===== src/rtl/data_mem_stage.sv =====
// Multi-cycle data memory stage: 32x32 array behind an IDLE/WAIT/DONE handshake.
// Define DMEM_FAULT_EN to flag misaligned or out-of-range addresses instead of aliasing them.
module data_mem_stage #(
    parameter int unsigned MEM_LATENCY = 2
) (
    input  logic        clock,
    input  logic        reset,
    input  logic        memRead,
    input  logic        memWrite,
    input  logic [31:0] address,
    input  logic [31:0] writeData,
    output logic [31:0] readData,
    output logic        busy,
    output logic        done,
    output logic        addrFault
);

    typedef enum logic [1:0] {
        S_IDLE,
        S_WAIT,
        S_DONE
    } state_t;

    localparam logic [3:0] LAT = 4'(MEM_LATENCY);

    state_t      r_state;
    logic [3:0]  r_cnt;
    logic        r_is_write;
    logic [4:0]  r_index;
    logic [31:0] r_wdata;
    logic        r_fault;
    logic [31:0] r_mem [32];
    logic [31:0] r_read_data;
    logic        r_busy;
    logic        r_done;
    logic        r_addr_fault;
    logic        w_fault;

`ifdef DMEM_FAULT_EN
    assign w_fault = (address[1:0] != 2'b00) || (address[31:7] != 25'd0);
`else
    // Only address[6:2] selects a word; the remaining bits alias.
    logic w_unused_addr;
    assign w_unused_addr = ^{address[31:7], address[1:0]};
    assign w_fault       = 1'b0;
`endif

    always_ff @(posedge clock or negedge reset) begin
        if (!reset) begin
            r_state      <= S_IDLE;
            r_cnt        <= 4'd0;
            r_is_write   <= 1'b0;
            r_index      <= 5'd0;
            r_wdata      <= 32'd0;
            r_fault      <= 1'b0;
            r_read_data  <= 32'd0;
            r_busy       <= 1'b0;
            r_done       <= 1'b0;
            r_addr_fault <= 1'b0;
            // NOTE: clearing the array on reset maps it to flops, not a RAM macro; it is small enough.
            for (int i = 0; i < 32; i++) begin
                r_mem[i] <= 32'd0;
            end
        end else begin
            // NOTE: non-blocking assignments keep every register sampling pre-edge values.
            r_done       <= 1'b0;
            r_addr_fault <= 1'b0;
            unique case (r_state)
                S_IDLE: begin
                    if (memRead || memWrite) begin
                        r_state    <= S_WAIT;
                        r_cnt      <= LAT;
                        r_busy     <= 1'b1;
                        r_is_write <= memWrite;
                        r_index    <= address[6:2];
                        r_wdata    <= writeData;
                        r_fault    <= w_fault;
                    end
                end
                S_WAIT: begin
                    if (r_cnt == 4'd0) begin
                        r_state      <= S_DONE;
                        r_busy       <= 1'b0;
                        r_done       <= 1'b1;
                        r_addr_fault <= r_fault;
                        if (!r_fault) begin
                            if (r_is_write) begin
                                r_mem[r_index] <= r_wdata;
                            end else begin
                                r_read_data <= r_mem[r_index];
                            end
                        end
                    end else begin
                        r_cnt <= r_cnt - 4'd1;
                    end
                end
                S_DONE: begin
                    r_state <= S_IDLE;
                end
                default: begin
                    r_state <= S_IDLE;
                end
            endcase
        end
    end

    assign readData  = r_read_data;
    assign busy      = r_busy;
    assign done      = r_done;
    assign addrFault = r_addr_fault;

endmodule

===== config.mk =====
export PLATFORM = asap7
export DESIGN_NAME = data_mem_stage
export DESIGN_NICKNAME = d
export VERILOG_FILES = /design/src/rtl/data_mem_stage.sv
export SDC_FILE = /design/constraint.sdc
export NUM_CORES = 1
export LEC_CHECK = 0
export ABC_AREA = 1
export ABC_CLOCK_PERIOD_IN_PS = 230
export BUFFER_PORTS_ARGS = -buffer_cell BUFx2_ASAP7_75t_R
export CORE_UTILIZATION = 30
export CORNER = BC
export CTS_BUF_LIST = BUFx2_ASAP7_75t_R BUFx4_ASAP7_75t_R BUFx8_ASAP7_75t_R
export CTS_CLUSTER_DIAMETER = 8
export DETAILED_ROUTE_END_ITERATION = 10
export SYNTH_ARGS = -nofsm -noshare
export SYNTH_HDL_FRONTEND = slang
export SYNTH_SLANG_ARGS = --single-unit

===== constraint.sdc =====
# times in ps, capacitances in fF
create_clock -name clock -period 230 [get_ports clock]
set_input_delay 46 -clock clock [delete_from_list [all_inputs] [get_ports clock]]
set_output_delay 46 -clock clock [all_outputs]
set_load 10 [all_outputs]

==> results.py, run 1 <==
metrics = {
    "worst_setup_path": {
        "worst-path-buf-inv": 4,
        "cp_max_fo": 17,
        "worstSetupPathType": "flop to flop",
        "crit_chain": "BUFx6f > BUFx4f > BUFx6f > BUFx10 > OAI21x1 > NAND2x1 > OAI21x1 > NOR2x1 > NOR3x1 > AOI21x1",
        "crit_path_max_incr_delay_ps": 46,
        "critPathSlowestCell": "DFFASRHQNx1",
        "path_delay_family": "buffers and inverters",
        "cp_data_required_time_ps": 312,
        "endpoint_kind": "flop",
        "start_kind": "flop",
        "critPathArrivalTime_ps": 355,
    },
    "cts": {
        "cts_buffers": 145,
        "clkLatencyLatePin_ps": 96,
        "clk_pin_slew_ps": 11,
        "clk_path_buf_depth": 4,
        "htreeDepth": 4,
        "root_buffer": "BUFx8",
        "cts_tree": "done",
        "numClockSinks": 1102,
    },
    "timing": {
        "tightest_slew_ps": 172.6,
        "hold_violations": 0,
        "rsz0062_at_grt": "true",
        "setup_viol": 979,
        "max_clock_freq_mhz": 3663,
        "post-route-worst-setup-slack_ps": -43.00,
        "relSlewSlack_pct": 46.05,
        "slew_viol_final": 0,
        "period_share_pct": 118.7,
        "finClkSkew_ps": 7.329,
        "hold_ws_ps": 14.92,
        "post-route-min-period_ps": 273.0,
    },
    "die": {
        "die_height_um": 58.37,
        "floorplan.rows": 208,
        "coreArea_um2": 3163,
        "start_util_pct": 30.14,
        "pin_count": 103,
        "die_area_um2": 3407,
        "die_x_um": 58.37,
    },
    "placed_design": {
        "place.gp.congestion": 0.5725,
        "dp_slack_ps": -20.64,
        "dp_hpwl_um": 17710,
        "io_buffers": 74,
        "place_area_um2": 1056,
    },
    "route": {
        "drtIter0Drc": 1083,
        "avgRoutedWirePerCell_um": 2.860,
        "wl_m4_um": 2980,
        "wl_um": 26370,
        "via_per_inst": 7.259,
        "drc": 0,
        "wl_m2_um": 9950,
        "num_vias": 66930,
        "m3_length_um": 13030,
        "ant_nets": 0,
        "drt-pass1-iter-count": 4,
    },
    "logic_synthesis": {
        "synthArstFlopShare_pct": 100.0,
        "yosysSeqAreaShare_pct": 43.82,
        "synth_cell_types": 31,
        "synth_commonest_cells": "OAI21x1, DFFASRHQNx1, INVx1, NAND2x1, NOR2x1",
        "ys.flop_type": "DFFASRHQNx1",
        "synth.area.top_cells": "DFFASRHQNx1, OAI21x1, NAND2x2",
        "netlist.area_leader.share_pct": 43.82,
        "synth_seq_cells": 1102,
        "syn_inst": 6577,
        "avgSynthCellArea_um2": 0.1450,
        "netlist_area_um2": 953.4,
        "yosysWarningCount": 1,
        "synth.most_common_cell": "OAI21x1",
        "synth_top_area_cell": "DFFASRHQNx1",
    },
    "min_path": {
        "hold_class": "input port to flop",
    },
    "layout": {
        "area_growth_syn_to_layout_pct": 21.46,
        "finalNetCount": 8573,
        "antenna_cells": 0,
        "final_cell_area_um2": 1158,
        "layout-drive-gt1-share_pct": 25.20,
    },
    "grt": {
        "grt_usage_pct": 9.025,
        "grt_pass1_vias": 57790,
        "grt_max_degree": 69,
        "grt_pass1_wl_um": 37490,
        "overflow": 0,
    },
    "power_and_ir_drop": {
        "powerDensity_nw_per_um2": 27310,
        "ir_drop_mv": 13.95,
        "p_leak_uw": 0.7087,
    },
    "job": {
        "max_cap_violations": 0,
    },
    "status": {
        "violations": "setup timing",
        "status": "finished with violations",
    },
}
[final cells by class]
cell class / instances / area (µm²)
repair buffers: 1200 / 151.7
clock inverters: 22 / 1.750
fillers: 14250 / 2005
inverters: 1075 / 47.33
flip-flops and latches: 1102 / 417.7
well taps: 626 / 18.25
tie cells: 1103 / 48.25
multi-input cells: 3878 / 439.1
clock buffers: 214 / 33.87
[timing repair]
| action | 4_1_cts | 5_1_grt |
|---|---|---|
| pin swaps | 108 | 94 |
| setup buffers | 94 | 70 |
| hold endpoints to repair | 159 | 0 |
| hold buffers | 190 | 0 |
| setup endpoints to repair | 986 | 1069 |
| gates resized for setup | 364 | 228 |
| gates cloned | 29 | 16 |
[worst paths after layout]
check | startpoint | to | slack [ps] | depth (start not counted)
max in group asynchronous | reset | r_mem[534]$_DFFE_PN0P_ | 113 | 6
setup reg to reg | r_index[1]$_DFFE_PN0P_ | readData[28]$_DFFE_PN0P_ | -43 | 10
min in group asynchronous | reset | r_mem[969]$_DFFE_PN0P_ | 22 | 5
hold / removal | writeData[6] | r_wdata[6]$_DFFE_PN0P_ | 15 | 6
setup / recovery | r_index[1]$_DFFE_PN0P_ | readData[28]$_DFFE_PN0P_ | -43 | 10
hold reg to reg | busy$_DFFE_PN0P_ | busy$_DFFE_PN0P_ | 39 | 1
[kinds of logic (layout without fill, tap and decap cells)]
group | count (synthesis) | in the layout | share of synthesized area (%)
AO/OA/AOI/OAI | 1736 | 1736 | 21.33
buffers and inverters | 1596 | 2511 | 10.87
flip-flops | 1102 | 1102 | 43.82
other | 2 | 1103 | 0.009176
AND/OR/NAND/NOR | 2141 | 2142 | 23.98
[sequential cells by signal, indices dropped and copies added (netlist names)]
signal	cells
r_is_write	1
done	1
readData	32
r_cnt	4
busy	1
r_wdata	32
r_index	5
r_mem	1024
r_state	2
[layer usage]
layer  vias up  global-route usage, %  part of all wire (%)
M1       23070                      -                     -
M2       39290                  22.40                    38
M3        4255                  18.51                    49
M4         309                  2.066                    11
M5           0                 0.9856                   1.6
M6           0                      0                     0
M7           -                      0                     0
[report_power, final]
group | internal (µW) | switching (µW)
logic | 6090 | 10700
registers | 7110 | 1150
clock network | 3730 | 2810
[through the flow]
stage | total power (µW) | utilization (%) | std cells | TNS (ps)
floorplan | 20080 | - | 7678 | 0
global placement | 23690 | 33.38 | 8592 | -3505
detailed placement | 23780 | 33.38 | 8592 | -4439
CTS | 31370 | 35.97 | 9140 | -8482
global route | 32570 | 36.61 | 9220 | -16444
finish | 31620 | 36.61 | 9220 | -11407
[tightest hold or removal path: stages]
cell,delay (ps)
BUFx2,11
BUFx2,13
BUFx2,12
BUFx2,12
AO21x1,14
BUFx2,13
[cells in the final DEF, fill, tap and decap left out, drive strengths merged]
cell and n:
CKINVDC 1, OAI21 1322, AOI21 125, AOI221 15, AOI22 2, OR3 12
OR4 20, NOR3 123, AND3 18, TIELO 1, AND2 37, TIEHI 1102
DFFASRHQN 1102, OA21 19, AO22 54, AO21 117, NAND2 1348, BUF 1414
OAI22 82, NOR2 584, INV 1096
Note: power is estimated with default switching activity, not from simulation.
==> run 2, diff against run 1 <==
- ABC_CLOCK_PERIOD_IN_PS: 230 -> 330
- clock period: 230 -> 330 ps (I/O delays scaled with it)
==> results.py, run 2 (same netlist as run 1, synthesis figures left out) <==
metrics = {
    "timing": {
        "post-route-min-period_ps": 322.6,
        "finClkSkew_ps": 9.246,
        "period_share_pct": 97.77,
        "slew_viol_final": 0,
        "setup_viol": 0,
        "relSlewSlack_pct": 1.767,
        "fin_setup_tns_ps": 0,
        "tightest_slew_ps": 314.3,
        "hold_violations": 0,
        "max_clock_freq_mhz": 3099,
        "rsz0062_at_grt": "false",
    },
    "cts": {
        "cts_buffers": 136,
        "root_buffer": "BUFx8",
        "cts_tree": "done",
        "postCtsSetupRepairBufs": 0,
        "clk_path_buf_depth": 3,
        "clkLatencyLatePin_ps": 87,
        "htreeDepth": 4,
        "clk_pin_slew_ps": 12,
        "numClockSinks": 1102,
    },
    "route": {
        "drt-pass1-iter-count": 5,
        "drc": 0,
        "ant_nets": 0,
        "via_per_inst": 7.354,
        "avgRoutedWirePerCell_um": 2.795,
        "wl_um": 23890,
        "drtIter0Drc": 1095,
        "num_vias": 62860,
    },
    "power_and_ir_drop": {
        "powerDensity_nw_per_um2": 19220,
        "p_leak_uw": 0.5281,
        "power.total_uw": 20200,
        "ir_drop_mv": 9.384,
    },
    "placed_design": {
        "place.gp.congestion": 0.5675,
        "dp_hpwl_um": 15920,
        "io_buffers": 74,
    },
    "worst_setup_path": {
        "critPathArrivalTime_ps": 391,
        "worstSetupPathType": "flop to flop",
        "cp_data_required_time_ps": 398,
        "cp_max_fo": 53,
        "rr_endpoint": "readData[21]$_DFFE_PN0P_",
        "rr_worst_depth": 7,
        "start_kind": "flop",
        "regToRegStartpoint": "r_index[1]$_DFFE_PN0P_",
        "endpoint_kind": "flop",
        "rrSetupSlack_ps": 7,
    },
    "grt": {
        "grt_max_degree": 78,
        "grt_usage_pct": 8.360,
        "overflow": 0,
        "grt_pass1_vias": 55240,
        "grt_pass1_wl_um": 34960,
    },
    "layout": {
        "finalNetCount": 7901,
        "largest_reg_flops": 1024,
        "antenna_cells": 0,
        "area_growth_syn_to_layout_pct": 10.23,
        "layout-drive-gt1-share_pct": 17.43,
        "largest-register": "r_mem",
        "final_cell_mix": "OAI21x1, DFFASRHQNx1, TIEHIx1",
        "layout_commonest_cell": "OAI21x1",
    },
    "die": {
        "die_area_um2": 3407,
        "start_util_pct": 30.14,
        "die_x_um": 58.37,
        "die_height_um": 58.37,
        "coreArea_um2": 3163,
        "floorplan.rows": 208,
        "pin_count": 103,
    },
    "min_path": {
        "hold_class": "input port to async pin",
    },
    "job": {
        "max_cap_violations": 0,
    },
    "status": {
        "status": "complete, no violations",
    },
}
-- run 2: cell types whose count changed in the layout (fill, tap and decap cells not counted), sizes merged --
cell and delta:
BUF -667, AND3 -1, INV -4
-- run 2: power by group --
part	internal, µW	switching (µW)
Combinational	3120	6840
Clock	2440	1900
Sequential	4960	941
-- run 2: cell type report --
cell class | instances | area [µm²]
fillers | 14200 | 2112
multi-input cells | 3877 | 432.5
flip-flops and latches | 1102 | 417.7
repair buffers | 538 | 53.39
tie cells | 1103 | 48.25
inverters | 1075 | 47.18
clock buffers | 209 | 32.08
well taps | 626 | 18.25
clock inverters | 18 | 1.589
-- run 2: per-layer routing --
layer,GRT usage (%),wire [µm]
M3,16.83,11650
M4,1.908,2545
M5,0.9810,338
M6,0.04858,15
M7,0,0
M2,21.06,9346
-- run 2: how the worst max path moves through the flow --
stage,depth (start not counted),slack (ps),startpoint,to
after floorplan,8,111,r_cnt[0]$_DFFE_PN0P_,r_mem[961]$_DFFE_PN0P_
after global placement,7,43,r_cnt[0]$_DFFE_PN0P_,r_mem[161]$_DFFE_PN0P_
after detailed placement,7,40,r_cnt[0]$_DFFE_PN0P_,r_mem[161]$_DFFE_PN0P_
after CTS,7,30,r_cnt[0]$_DFFE_PN0P_,r_mem[161]$_DFFE_PN0P_
after global routing,7,4,r_index[1]$_DFFE_PN0P_,readData[21]$_DFFE_PN0P_
final,7,7,r_index[1]$_DFFE_PN0P_,readData[21]$_DFFE_PN0P_
-- run 2: through the flow --
stage / instance area (µm²) / util (%) / hold WS (ps) / std cells / worst slack (ps)
2_1_floorplan: 1002 / - / 37.02 / 7678 / 111.2
3_3_place_gp: 1010 / 31.94 / 38.46 / 8226 / 43.17
3_5_place_dp: 1010 / 31.94 / 38.67 / 8226 / 39.93
4_1_cts: 1051 / 33.23 / 0.05073 / 8548 / 30.21
5_1_grt: 1051 / 33.23 / 4.277 / 8548 / 3.746
6_report: 1051 / 33.23 / 11.21 / 8548 / 7.353
-- run 2: worst max-delay path: stages, from the launching register on --
cell and delay (ps):
DFFASRHQNx1 70, INVx3 30, BUFx24 33, AOI21x1 34, NOR3x1 21, NOR2x1 14, NOR3x1 15, AOI21x1 10
-- run 2: timing repair --
| item | 4_1_cts | 5_1_grt |
|---|---|---|
| resized for setup | 0 | 0 |
| endpoints found under the hold margin | 87 | 0 |
| setup endpoints to repair | 0 | 0 |
| hold buffers | 95 | 0 |
==> run 3, diff against run 2 <==
- CORE_UTILIZATION: 30 -> 35
==> results.py, run 3 (same netlist as run 1, synthesis figures left out) <==
metrics = {
    "grt": {
        "grt_max_degree": 72,
        "grt_pass1_wl_um": 33960,
        "grt_pass1_vias": 54670,
        "grt_usage_pct": 9.380,
        "overflow": 0,
    },
    "cts": {
        "cts_resized": 0,
        "cts_tree": "done",
        "htreeDepth": 4,
        "numClockSinks": 1102,
        "root_buffer": "BUFx8",
        "clkLatencyLatePin_ps": 86,
        "cts_buffers": 139,
        "clk_path_buf_depth": 3,
        "clk_pin_slew_ps": 12,
    },
    "layout": {
        "finalNetCount": 7864,
        "layout-drive-gt1-share_pct": 17.20,
        "final_cell_mix": "OAI21x1, DFFASRHQNx1, TIEHIx1",
        "final_cells": 8481,
        "largest-register": "r_mem",
        "final_cell_area_um2": 1049,
        "area_growth_syn_to_layout_pct": 9.996,
        "largest_reg_flops": 1024,
        "layout_commonest_cell": "OAI21x1",
        "antenna_cells": 0,
    },
    "timing": {
        "rsz0062_at_grt": "false",
        "hold_violations": 0,
        "period_share_pct": 96.76,
        "setup_viol": 0,
        "post-route-min-period_ps": 319.3,
        "finClkSkew_ps": 8.949,
        "tightest_slew_ps": 249.1,
        "max_clock_freq_mhz": 3132,
        "fin_setup_tns_ps": 0,
        "hold_ws_ps": 17.30,
        "relSlewSlack_pct": 22.15,
        "slew_viol_final": 0,
    },
    "die": {
        "die_x_um": 54.19,
        "start_util_pct": 35.07,
        "pin_count": 103,
        "die_area_um2": 2937,
        "floorplan.rows": 193,
        "die_height_um": 54.19,
        "coreArea_um2": 2718,
    },
    "worst_setup_path": {
        "crit_chain": "INVx3 > AND3x1 > AND3x1 > NAND2x2 > BUFx6f > NAND2x2 > OAI21x1",
        "start_kind": "flop",
        "regToRegStartpoint": "r_index[2]$_DFFE_PN0P_",
        "endpoint_kind": "flop",
        "cp_data_required_time_ps": 402,
        "rr_worst_depth": 7,
        "crit_path_max_incr_delay_ps": 74,
        "worst-path-buf-inv": 2,
        "worstSetupPathType": "flop to flop",
        "critPathArrivalTime_ps": 391,
        "rrSetupSlack_ps": 11,
        "critPathSlowestCell": "DFFASRHQNx1",
        "path_delay_family": "simple AND/OR/NAND/NOR gates",
        "cp_max_fo": 15,
        "rr_endpoint": "r_mem[372]$_DFFE_PN0P_",
    },
    "power_and_ir_drop": {
        "p_seq_share_pct": 28.6,
        "switchingPower_uw": 9615,
        "power.total_uw": 20230,
        "ir_drop_mv": 11.12,
        "powerDensity_nw_per_um2": 19290,
        "p_sw_share_pct": 47.53,
        "p_clk_share_pct": 22.8,
        "p_leak_uw": 0.5285,
        "power_frac_comb_pct": 48.6,
        "internal-power_uw": 10610,
    },
    "route": {
        "via_per_inst": 7.303,
        "ant_nets": 0,
        "drt-pass1-iter-count": 4,
        "avgRoutedWirePerCell_um": 2.732,
        "num_vias": 61940,
        "drc": 0,
        "wl_um": 23170,
        "drtIter0Drc": 1065,
    },
    "placed_design": {
        "place_area_um2": 1005,
        "numPlacedInstances": 8141,
        "io_buffers": 74,
        "place.gp.congestion": 0.5628,
        "dp_hpwl_um": 15020,
    },
    "job": {
        "max_cap_violations": 0,
    },
    "min_path": {
        "hold_class": "input port to async pin",
    },
    "status": {
        "status": "complete, no violations",
    },
}
-- run 3: power groups by stage --
stage | registers [µW] | logic, µW | clock network, µW
3_5_place_dp | 5880 | 9740 | 0
2_1_floorplan | 5560 | 8430 | 0
3_3_place_gp | 5870 | 9690 | 0
4_1_cts | 5800 | 9840 | 4640
6_report | 5790 | 9840 | 4600
5_1_grt | 5860 | 10200 | 4820
-- run 3: layout make-up --
cell class | instances | area, µm²
clock buffers | 226 | 35.15
well taps | 581 | 16.94
fillers | 12790 | 1670
inverters | 1075 | 47.18
multi-input cells | 3877 | 432.5
flip-flops and latches | 1102 | 417.7
clock inverters | 19 | 1.443
repair buffers | 498 | 49.48
tie cells | 1103 | 48.25
-- run 3: what timing repair did --
item / in CTS / in global routing
endpoints found under the hold margin: 111 / 0
setup buffers: 0 / 0
hold buffers: 95 / 0
setup endpoints to repair: 0 / 0
-- run 3: stage by stage --
stage,utilization [%],worst slack [ps]
after global placement,36.98,37.61
final,38.58,10.71
after floorplan,-,111.2
after detailed placement,36.98,29.11
after CTS,38.58,23.76
after global routing,38.58,6.654
-- run 3: worst max path at each step --
stage                                 startpoint                     end  slack, ps  cells after the start
final                     r_index[2]$_DFFE_PN0P_  r_mem[372]$_DFFE_PN0P_         11                      7
after CTS                 r_index[2]$_DFFE_PN0P_  r_mem[364]$_DFFE_PN0P_         24                      7
after global routing      r_index[0]$_DFFE_PN0P_  r_mem[322]$_DFFE_PN0P_          7                      7
after detailed placement  r_index[0]$_DFFE_PN0P_  r_mem[322]$_DFFE_PN0P_         29                      7
after floorplan             r_cnt[0]$_DFFE_PN0P_  r_mem[961]$_DFFE_PN0P_        111                      8
after global placement    r_index[0]$_DFFE_PN0P_  r_mem[345]$_DFFE_PN0P_         38                      7
-- run 3: worst min-delay path, delay by kind of cell --
kind                   cells  cell delay (ps)
buffers and inverters      3               50
-- run 3: metal layers --
layer  track usage [%]  wire length [µm]  up-vias
M5               1.287               396        0
M2               23.24              8946    36470
M1                   -                 -    21670
M4               1.919              2341      290
M6                   0                 0        0
M3               19.31             11490     3509
M7                   0                 0        -
